[src/rtl/audio_pitch_detector.sv]
// audio_pitch_detector: measures the half-period of a 1-bit square wave,
// normalises it to (octave, base half-period) and classifies it against the
// 12-entry note table.
// Optional build macro PITCH_AGREE_EN: publish a note only when two
// consecutive successful classifications agree on note and octave.
module audio_pitch_detector #(
    parameter int unsigned CNT_W = 16
) (
    input  logic             clk,
    input  logic             rst_n,
    input  logic             audio_in,
    output logic             note_valid,
    output logic [3:0]       note,
    output logic [2:0]       octave,
    output logic [CNT_W-1:0] half_period,
    output logic             silent,
    output logic             out_of_range
);

    localparam logic [CNT_W-1:0] CNT_MAX  = '1;
    localparam logic [CNT_W-1:0] CNT_ONE  = CNT_W'(1);
    localparam logic [CNT_W-1:0] NORM_LIM = CNT_W'(528);
    localparam logic [CNT_W-1:0] MIN_H    = CNT_W'(264);
    // Lower bounds of notes 0..10 on the normalised half-period; below the last is note 11
    localparam logic [9:0] NOTE_TH [11] = '{10'd497, 10'd469, 10'd444, 10'd419, 10'd395,
                                            10'd373, 10'd352, 10'd333, 10'd314, 10'd296,
                                            10'd279};

    typedef enum logic {M_IDLE, M_MEASURE} mstate_t;
    typedef enum logic [1:0] {C_IDLE, C_NORM, C_CLASS} cstate_t;

    mstate_t          mstate;
    cstate_t          cstate;
    logic             sync1, sync2, prev;
    logic [CNT_W-1:0] cnt;
    logic [CNT_W-1:0] h;
    logic [CNT_W-1:0] hcap;
    logic [3:0]       s;
    logic             toggle;
    logic             timeout;
    logic             start;
    logic [3:0]       note_lut;

`ifdef PITCH_AGREE_EN
    logic             cand_valid;
    logic [3:0]       cand_note;
    logic [2:0]       cand_oct;
`endif

    // Edge detect, timeout/start qualifiers and note lookup on the normalised half-period
    always_comb begin
        toggle   = (sync2 != prev);
        timeout  = (mstate == M_MEASURE) && !toggle && (cnt == CNT_MAX);
        start    = (mstate == M_MEASURE) && toggle && (cstate == C_IDLE);
        note_lut = 4'd0;
        for (int unsigned i = 0; i < 11; i++) begin
            if (h < CNT_W'(NOTE_TH[i])) note_lut = note_lut + 4'd1;
        end
    end

    // Input synchroniser and half-period measurement FSM
    always_ff @(posedge clk) begin
        if (!rst_n) begin
            sync1  <= 1'b0;
            sync2  <= 1'b0;
            prev   <= 1'b0;
            cnt    <= '0;
            silent <= 1'b1;
            mstate <= M_IDLE;
        end else begin
            sync1 <= audio_in;
            sync2 <= sync1;
            prev  <= sync2;
            case (mstate)
                M_IDLE: begin
                    if (toggle) begin
                        silent <= 1'b0;
                        cnt    <= CNT_ONE;
                        mstate <= M_MEASURE;
                    end
                end
                M_MEASURE: begin
                    // An edge on the saturation cycle takes priority over the timeout
                    if (toggle) begin
                        cnt <= CNT_ONE;
                    end else if (cnt == CNT_MAX) begin
                        silent <= 1'b1;
                        cnt    <= '0;
                        mstate <= M_IDLE;
                    end else begin
                        cnt <= cnt + CNT_ONE;
                    end
                end
                default: mstate <= M_IDLE;
            endcase
        end
    end

    // Classifier: normalise by halving, then classify and publish registered results
    always_ff @(posedge clk) begin
        if (!rst_n) begin
            cstate       <= C_IDLE;
            h            <= '0;
            hcap         <= '0;
            s            <= '0;
            note_valid   <= 1'b0;
            note         <= '0;
            octave       <= '0;
            half_period  <= '0;
            out_of_range <= 1'b0;
`ifdef PITCH_AGREE_EN
            cand_valid   <= 1'b0;
            cand_note    <= '0;
            cand_oct     <= '0;
`endif
        end else begin
            note_valid <= 1'b0;
            case (cstate)
                C_IDLE: begin
                    if (start) begin
                        h      <= cnt;
                        hcap   <= cnt;
                        s      <= '0;
                        cstate <= C_NORM;
                    end
                end
                C_NORM: begin
                    if (h >= NORM_LIM) begin
                        h <= h >> 1;
                        s <= (s == 4'hF) ? s : s + 4'd1;
                    end else begin
                        cstate <= C_CLASS;
                    end
                end
                C_CLASS: begin
                    cstate <= C_IDLE;
                    if (s > 4'd7 || h < MIN_H) begin
                        out_of_range <= 1'b1;
`ifdef PITCH_AGREE_EN
                        cand_valid   <= 1'b0;
`endif
                    end else begin
                        out_of_range <= 1'b0;
`ifdef PITCH_AGREE_EN
                        if (cand_valid && cand_note == note_lut && cand_oct == s[2:0]) begin
                            note_valid  <= 1'b1;
                            note        <= note_lut;
                            octave      <= s[2:0];
                            half_period <= hcap;
                        end
                        cand_valid <= 1'b1;
                        cand_note  <= note_lut;
                        cand_oct   <= s[2:0];
`else
                        note_valid  <= 1'b1;
                        note        <= note_lut;
                        octave      <= s[2:0];
                        half_period <= hcap;
`endif
                    end
                end
                default: cstate <= C_IDLE;
            endcase
`ifdef PITCH_AGREE_EN
            // Going silent forgets any pending candidate
            if (timeout) cand_valid <= 1'b0;
`endif
        end
    end

endmodule

[config.mk]
export PLATFORM = ihp-sg13g2
export DESIGN_NAME = audio_pitch_detector
export DESIGN_NICKNAME = d
export VERILOG_FILES = /design/src/rtl/audio_pitch_detector.sv
export SDC_FILE = /design/constraint.sdc
export NUM_CORES = 1
export LEC_CHECK = 0
export BUFFER_PORTS_ARGS = -buffer_cell sg13g2_buf_2
export CORE_ASPECT_RATIO = 1.75
export CORE_UTILIZATION = 54
export DETAILED_ROUTE_END_ITERATION = 16
export HOLD_SLACK_MARGIN = 0.03
export MAX_ROUTING_LAYER = Metal4
export PLACE_DENSITY = 0.9
export SYNTH_ARGS = -nofsm -noshare
export SYNTH_HDL_FRONTEND = slang
export SYNTH_SLANG_ARGS = --single-unit
export TNS_END_PERCENT = 30
[constraint.sdc]
create_clock -name clk -period 1.1 [get_ports clk]
set_input_delay 0.11 -clock clk [delete_from_list [all_inputs] [get_ports clk]]
set_output_delay 0.11 -clock clk [all_outputs]
set_load 0.005 [all_outputs]
=== Word-level counts from Yosys, hierarchy flattened ===
Cells that the tools add are included.
Widths: inputs -> output; s select.

* Add/sub/neg operators: 12
* $lt $le $gt $ge: 14
* Equality and inequality tests: 12
* Mux-type cells: 35
* Bitwise operators: 2
* Reductions and logical operators: 12

{| class="wikitable"
|+ Operator list
! operator !! count
|-
| $lt 16x9->1 const B || 12
|-
| $mux 16 || 5
|-
| $pmux 16 s2 || 2
|-
| $mux 4 || 13
|-
| $add 4x1->4 const B || 10
|-
| $add 16x1->16 const B || 1
|-
| $eq 16x16->1 const B || 1
|-
| $ge 16x10->1 const B || 1
|-
| $ne 2x2->1 const B || 6
|-
| $mux 1 || 9
|-
| $pmux 4 s2 || 1
|-
| $reduce_and 2->1 || 4
|-
| $reduce_and 3->1 || 2
|-
| $eq 4x4->1 const B || 1
|-
| $gt 4x3->1 const B || 1
|-
| $mux 2 || 2
|-
| $pmux 1 s2 || 2
|-
| $pmux 2 s2 || 1
|-
| $reduce_and 4->1 || 1
|-
| $add 1x1->2 const B || 1
|-
| $eq 2x1->1 const B || 1
|-
| $eq 2x2->1 const B || 1
|-
| $logic_and 1x1->1 || 2
|-
| $logic_not 2->1 || 1
|-
| 5 further kinds || 6
|}

* Bits in registers: 84
* Input bits: 3
* Output and inout bits: 26
* Word-level logic and storage cells: 102

=== Longest topological paths before layout ===
Gate-level depths: netlist (run 1).

* Depth after elaboration: 22
* Gate-level depth with buffers: 8
* Depth with buffers taken out: 5

=== Least setup slack after synthesis (run 1) ===
Ideal clock, no wire load.

* Path type: register -> register
* Start point: reg h[10]
* End point: reg octave[0]
* Library setup time: 117 ps
* Arrival time: 1,107 ps
* Required time: 983 ps
* Setup slack: -124 ps
* Cell stages (with the launch flop): 9
* Path buffers: 3
* Period minus slack after synthesis: 1,224 ps
* Cells stage by stage: dfrbpq_1 > nor4_1 > nand3_1 > buf_2 > a22oi_1 > buf_2 > buf_4 > mux2_1 > and2_1

* Word-level cells in the longest chain between the ends: 4

{| class="wikitable"
|+ RTL lines
! element !! RTL line !! RTL
|-
| start, declared || 36 || <nowiki>logic [CNT_W-1:0] h;</nowiki>
|-
| start signal, assigned || 121 || <nowiki>h <= cnt;</nowiki>
|-
| start signal, assigned || 129 || <nowiki>h <= h >> 1;</nowiki>
|-
| $lt 16x9->1 || 137 || <nowiki>if (s > 4'd7 || h < MIN_H) begin</nowiki>
|-
| $logic_or 1x1->1 || 137 ||
|-
| $not 1->1 (no line) || n/a ||
|-
| $reduce_and 2->1 (no line) || n/a ||
|-
| end signal, assigned || 157 || <nowiki>octave <= s[2:0];</nowiki>
|-
| end, declared || 14 || <nowiki>output logic [2:0] octave,</nowiki>
|}

No other way between the ends.
A chain may end at the register's enable or synchronous reset.

=== Final worst setup path (run 1) ===
* Start point: reg h[13]
* End point: reg octave[1]

The elaborated chain is that of the path after synthesis.

==> results.md, run 1 <==
- Clock Tree Buf Depth: 2
- H-Tree Depth: 4
- Starting DRT DRC Count: 455
- Xor and xnor fraction of the mapped netlist area: 3.148%
- Unique masters post-synth: 32
- Layout filler cell count: 477
- Critical path launch point type: flop
- Metal3 Routed Length: 6043 um
- Starting Density: 55.55%
- Cells after Synth: 422
- Final period util: 120.3%
- Grt total ovfl: 0
- Port Buf Inserts: 28
- Number of global-route vias before repair: 3834
- Die area: 23390 sq um
- Placed cell area: 8847 sq um
- Max-fanout violation count: 1
- Critical Path End Type: flop
- DRC Markers: 0
- WL/cell: 30.64 um
- Peak VDD IR: 0.02182 V
- DR WL Metal4: 3507 um
- Largest net degree at the start of global routing: 17
- Cts bufs inserted: 17
- Post-synthesis simple-gate area fraction: 19.06%
- Post-synthesis sequential area ratio: 55.78%
- Rel. slew slack: 90.36%
- FP Rows: 40
- Final worst clock skew: 0.01980 ns
- Fraction of layout cells with a size suffix above 1: 17.85%
- Endpoints failing hold: 0
- Most frequent cells in the layout: tiehi (84), dfrbpq_1 (81), buf_1 (77)
- Final non-filler cell area: 10170 sq um
- Slew Limit Fails: 0
- Pwr dens: 759.0 nW/um^2
- Clk slew on worst S/H paths: 0.03 ns
- Die height: 189.6 um
- Final Critical Period: 1.323 ns
- Worst Setup Slack post-DPL: -0.1193 ns
- RSZ-0062 raised after global routing: true
- DRT Metal2 WL: 10360 um
- Main combinational cell family by area after synthesis: simple AND/OR/NAND/NOR gates
- Final setup vio count: 60
- ANT nets after route: 0
- Least-Margin Pin Slew: 0.2417 ns
- Root buffer cell: buf_8
- Syn Area/Cell: 17.48 sq um
- Leak: 281.6 nW
- Arr. time, crit path: 1.51 ns
- Dpl hpwl: 11150 um
- Vias: 4307
- Setup TNS: -6.438 ns
- PnR worst setup slack: -0.2230 ns
- F_max: 755.8 MHz
- DR pass1 iterations: 5
- Top FF cell, synth: dfrbpq_1
- Max Fanout on Critical Path: 4
- Cell Area, Synth: 7377 sq um
- Status: finished with violations
- # diodes: 0
- TritonCTS clock tree: done
- Global-route wire length before repair: 28270 um
- FF+latch count, synth: 84
- Count of max-cap constraint violations: 0
- Io pins: 29
- Final nets: 643
- Tap cells: 0
- Mux cell area share after synthesis: 4.427%
- Die width: 123.4 um
- GPL Wtd Cong: 0.5623
- Synthesis-to-layout area growth: 37.90%
- Commonest non-fill, non-tap cell in the layout: tiehi
- Initial antenna violation count: 0
- Fraction of the mapped netlist area in compound gates: 12.79%
- Total GRT Usage: 15.45%
- Final Routed Wirelength: 19920 um
- Vias/cell: 6.626
- Clock sinks: 84
- Worst EP required: 1.29 ns
- Skew-Pair Late Insertion Delay: 0.30 ns
- Number of synthesis warnings: 1
- Failing checks: fanout limit, setup timing
- CORE AREA: 13280 sq um
- Critical path class: reg2reg
- Hold Path Class: reg2reg
## power by group
group / total (mW) / internal (mW) / switching, mW
clock: 3.24 / 2.21 / 1.03
combinational: 0.288 / 0.0919 / 0.196
sequential: 4.19 / 4.17 / 0.0171
## synthesized netlist by cell type, drive strengths merged (4+ instances only)
| cell type | number | area share, % |
|---|---|---|
| nor3 | 8 | 0.98 |
| buf | 25 | 2.9 |
| xnor2 | 6 | 1.2 |
| inv | 24 | 1.8 |
| o21ai | 30 | 3.7 |
| and2 | 24 | 3.0 |
| a21oi | 36 | 4.4 |
| a221oi | 18 | 3.5 |
| nor4 | 9 | 1.5 |
| mux2 | 18 | 4.4 |
| xor2 | 10 | 2.0 |
| nand3 | 18 | 2.2 |
| dfrbpq | 84 | 56 |
| a21o | 4 | 0.69 |
| or2 | 4 | 0.49 |
| nand2 | 52 | 5.1 |
| nor2 | 30 | 3.0 |
## final timing paths
kind               from   endpoint  slack, ns  cells past startpoint
hold / removal    sync1      sync2       0.27                      1
setup / recovery  h[13]  octave[1]      -0.22                      8
hold reg to reg   sync1      sync2       0.27                      1
setup reg to reg  h[13]  octave[1]      -0.22                      8
## cell type report
class / instances / area (sq um) / area share [%]
tie cells: 84 / 609.6 / 5.993
clock buffers: 17 / 749.3 / 7.366
inverters: 24 / 132.5 / 1.302
flip-flops and latches: 84 / 4121 / 40.50
multi-input cells: 288 / 3088 / 30.36
repair buffers: 141 / 1408 / 13.84
clock inverters: 12 / 65.32 / 0.6421
## registers in the layout (all words and copies together) (netlist names), 2 cells and up
| signal | cells |
|---|---|
| half_period | 16 |
| note | 4 |
| octave | 3 |
| cstate | 2 |
| h | 16 |
| s | 4 |
| hcap | 16 |
| cnt | 16 |
## per-layer routing
metal | share of wire, % | vias up | track usage (%)
Metal4 | 18 | 0 | 1.823
Metal3 | 30 | 436 | 11.24
Metal5 | 0 | - | -
Metal1 | - | 1903 | -
Metal2 | 52 | 1968 | 34.70
## what timing repair did
action                                  4_1_cts  5_1_grt
hold endpoints to repair                      2        0
endpoints found under the setup margin       66       80
setup buffers                                13        9
pin swaps                                    13       14
resized for setup                            30       40
hold buffers                                  2        0
## kinds of logic (layout without fill, tap and decap cells)
logic type / after synthesis / count (layout)
AND/OR/NAND/NOR: 163 / 163
XOR/XNOR: 16 / 16
buffers and inverters: 49 / 194
flip-flops: 84 / 84
AO/OA/AOI/OAI: 91 / 91
other: 1 / 84
multiplexers: 18 / 18
## critical path: stages, from the launching register on
cell and delay, ns:
dfrbpq_1 0.18, nor4_2 0.19, nand3_1 0.15, a22oi_1 0.16, buf_8 0.12, buf_1 0.09
buf_8 0.08, mux2_1 0.15, and2_1 0.08
## stage by stage
stage	instances	power, mW	hold WS, ns	utilization [%]
after floorplan	505	4.362	0.2013	-
after global placement	604	4.430	0.2513	66.61
after detailed placement	604	4.440	0.2556	66.61
after CTS	648	7.658	0.2638	75.14
after global routing	650	7.880	0.2757	76.60
final	650	7.721	0.2653	76.60
Note: power is estimated with default switching activity, not from simulation.
==> inputs of run 2 (changes only) <==
==> constraint.sdc (replaced) <==
create_clock -name clk -period 1.2 [get_ports clk]
set_input_delay 0.12 -clock clk [delete_from_list [all_inputs] [get_ports clk]]
set_output_delay 0.12 -clock clk [all_outputs]
set_load 0.005 [all_outputs]
==> run 2 against run 1 <==
Clock-buffer cell count is the same. The flow still finishes with violations (fanout limit, setup timing). Hold slack lost 0.20 ns. Flip-flop and latch count is the same. Largest power group unchanged. Combinational power shrank 23%. Register-to-register slack gained 0.14 ns. Global-route usage shrank 1.7 points. Clock skew shrank 0.0089 ns. Design area shrank 3.6%. Die area is the same. Wire length shrank 14%. First-iteration DRC count shrank 11%. Cell count shrank 4.3%.
==> results.md, run 2 (synthesis results as in run 1) <==
- H-Tree Depth: 4 (unchanged)
- Root buffer cell: buf_8 (unchanged)
- PnR worst setup slack: -0.08640 ns (was -0.2230 ns)
- WL/cell: 27.63 um (was 30.64 um)
- CORE AREA: 13280 sq um (unchanged)
- Die height: 189.6 um (unchanged)
- Worst Hold Margin: 0.06800 ns (was 0.2653 ns)
- Final period util: 107.2% (was 120.3%)
- Worst Hold End: cnt[10] (was sync2)
- Leak: 301.7 nW (was 281.6 nW)
- Commonest non-fill, non-tap cell in the layout: tiehi (unchanged)
- Global-route wire length before repair: 25150 um (was 28270 um)
- Critical Path End Type: flop (unchanged)
- Placed cell area: 8618 sq um (was 8847 sq um)
- GPL Wtd Cong: 0.5753 (was 0.5623)
- Die area: 23390 sq um (unchanged)
- Most frequent cells in the layout: tiehi (84), dfrbpq_1 (79), buf_1 (58) (was tiehi (84), dfrbpq_1 (81), buf_1 (77))
- Io pins: 29 (unchanged)
- Grt total ovfl: 0 (unchanged)
- WP buf/inv: 3 (unchanged)
- Crit-path max cell delay: 0.20 ns (was 0.19 ns)
- Final non-filler cell area: 9809 sq um (was 10170 sq um)
- Initial antenna violation count: 0 (unchanged)
- Critical path launch point type: flop (unchanged)
- Pwr dens: 717.4 nW/um^2 (was 759.0 nW/um^2)
- Critical path class: reg2reg (unchanged)
- Slew Limit Fails: 0 (unchanged)
- Multi-input logic area: 2996 sq um (was 3088 sq um)
- Storage cell area: 4124 sq um (was 4121 sq um)
- Least-Margin Pin Slew: 0.2343 ns (was 0.2417 ns)
- Peak VDD IR: 0.005864 V (was 0.02182 V)
- Die width: 123.4 um (unchanged)
- Reg-to-Reg Start: h[11] (was h[13])
- Max Fanout on Critical Path: 8 (was 4)
- Count of max-cap constraint violations: 0 (unchanged)
- Worst R2R Path Depth: 8 (unchanged)
- Clock Tree Buf Depth: 2 (unchanged)
- Failing checks: fanout limit, setup timing (unchanged)
- Hold Path Class: in2reg (was reg2reg)
- Largest net degree at the start of global routing: 17 (unchanged)
- Arr. time, crit path: 1.47 ns (was 1.51 ns)
- Worst hold stages: 3 (was 1)
- Starting Density: 55.55% (unchanged)
- Worst-path cell chain: nor4_2 > nand3_1 > a22oi_1 > buf_2 > buf_8 > buf_16 > mux2_1 > and2_1 (was nor4_2 > nand3_1 > a22oi_1 > buf_8 > buf_1 > buf_8 > mux2_1 > and2_1)
- Endpoints failing hold: 0 (unchanged)
- Clk slew on worst S/H paths: 0.03 ns (about the same)
- Largest delay contributor family on the critical path: simple AND/OR/NAND/NOR gates (unchanged)
- ANT nets after route: 0 (unchanged)
- Slowest cell on crit path: dfrbpq_1 (was nor4_2)
- Final setup vio count: 34 (was 60)
- Clock sinks: 84 (unchanged)
- Synthesis-to-layout area growth: 32.96% (was 37.90%)
- Reg-to-reg endpoint: half_period[10] (was octave[1])
- Vias/cell: 6.416 (was 6.626)
- DRT Metal2 WL: 9353 um (was 10360 um)
- Dpl hpwl: 11050 um (was 11150 um)
- Cts bufs inserted: 17 (unchanged)
- Layout filler cell count: 504 (was 477)
- Setup TNS: -1.287 ns (was -6.438 ns)
- Worst EP required: 1.38 ns (was 1.29 ns)
- Final nets: 615 (was 643)
- Max-fanout violation count: 1 (unchanged)
- Port Buf Inserts: 28 (unchanged)
- DR pass1 iterations: 4 (was 5)
- # diodes: 0 (unchanged)
- Total GRT Usage: 13.75% (was 15.45%)
- Final worst clock skew: 0.01094 ns (was 0.01980 ns)
- Number of global-route vias before repair: 3600 (was 3834)
- Final Critical Period: 1.286 ns (was 1.323 ns)
- Final Util: 73.85% (was 76.60%)
- Vias: 3991 (was 4307)
- Fraction of layout cells with a size suffix above 1: 15.11% (was 17.85%)
- Final Routed Wirelength: 17190 um (was 19920 um)
- Rel. slew slack: 90.66% (was 90.36%)
- RSZ-0062 raised after global routing: true (unchanged)
- Metal3 Routed Length: 5239 um (was 6043 um)
- Starting DRT DRC Count: 406 (was 455)
- Skew-Pair Late Insertion Delay: 0.30 ns (about the same)
- TritonCTS clock tree: done (unchanged)
- Status: finished with violations (unchanged)
- FP Rows: 40 (unchanged)
- Hold_sp: rst_n (was sync1)
- DR WL Metal4: 2592 um (was 3507 um)
- Flop2flop setup slack: -0.09 ns (was -0.22 ns)
- F_max: 777.4 MHz (was 755.8 MHz)
- DRC Markers: 0 (unchanged)
- Tap cells: 0 (unchanged)
[run 2: worst max-delay path by stage]
| stage | start | end | cells past startpoint |
|---|---|---|---|
| after floorplan | h[10] | octave[0] | 8 |
| after global routing | h[10] | half_period[12] | 8 |
| after CTS | h[12] | half_period[10] | 8 |
| final | h[11] | half_period[10] | 8 |
| after global placement | h[10] | half_period[9] | 7 |
| after detailed placement | h[10] | half_period[8] | 7 |
[run 2: repair_timing]
action / CTS / global route
hold buffers: 1 / 0
setup buffers: 7 / 6
hold endpoints to repair: 1 / 0
setup endpoints to repair: 30 / 73
resized for setup: 9 / 35
pin swaps: 8 / 16
[run 2: metrics by stage]
step | worst slack [ns] | cells | total power, mW
2_1_floorplan | 0.01162 | 505 | 3.999
3_3_place_gp | 0.001263 | 581 | 4.047
3_5_place_dp | -0.1104 | 581 | 4.058
4_1_cts | -0.08020 | 618 | 7.006
5_1_grt | -0.1318 | 622 | 7.192
6_report | -0.08640 | 622 | 7.037
[run 2: worst register-to-register path: cells and delay by family, from the launching register on]
family,cells,stage delay (ns)
AND/OR/NAND/NOR,3,0.39
buffers and inverters,3,0.27
flip-flops,1,0.20
multiplexers,1,0.16
AO/OA/AOI/OAI,1,0.15
[run 2: routing by layer]
| layer | vias to the layer above | global-route usage [%] | part of all wire [%] |
|---|---|---|---|
| Metal3 | 333 | 10.29 | 30 |
| Metal4 | 0 | 1.923 | 15 |
| Metal2 | 1815 | 30.21 | 54 |
| Metal1 | 1843 | - | - |
| Metal5 | - | - | 0 |
[run 2: power by group]
| group | total, mW | internal [mW] | switching (mW) |
|---|---|---|---|
| combinational | 0.223 | 0.0676 | 0.156 |
| sequential | 3.85 | 3.83 | 0.0204 |
| clock | 2.97 | 2.02 | 0.943 |
[run 2: cell type report]
type,instances,area share (%)
tie,84,6.215
multi-input combinational,288,30.54
clock buffer,17,7.640
sequential,84,42.05
inverter,24,1.332
clock inverter,12,0.6659
timing repair buffer,113,11.56
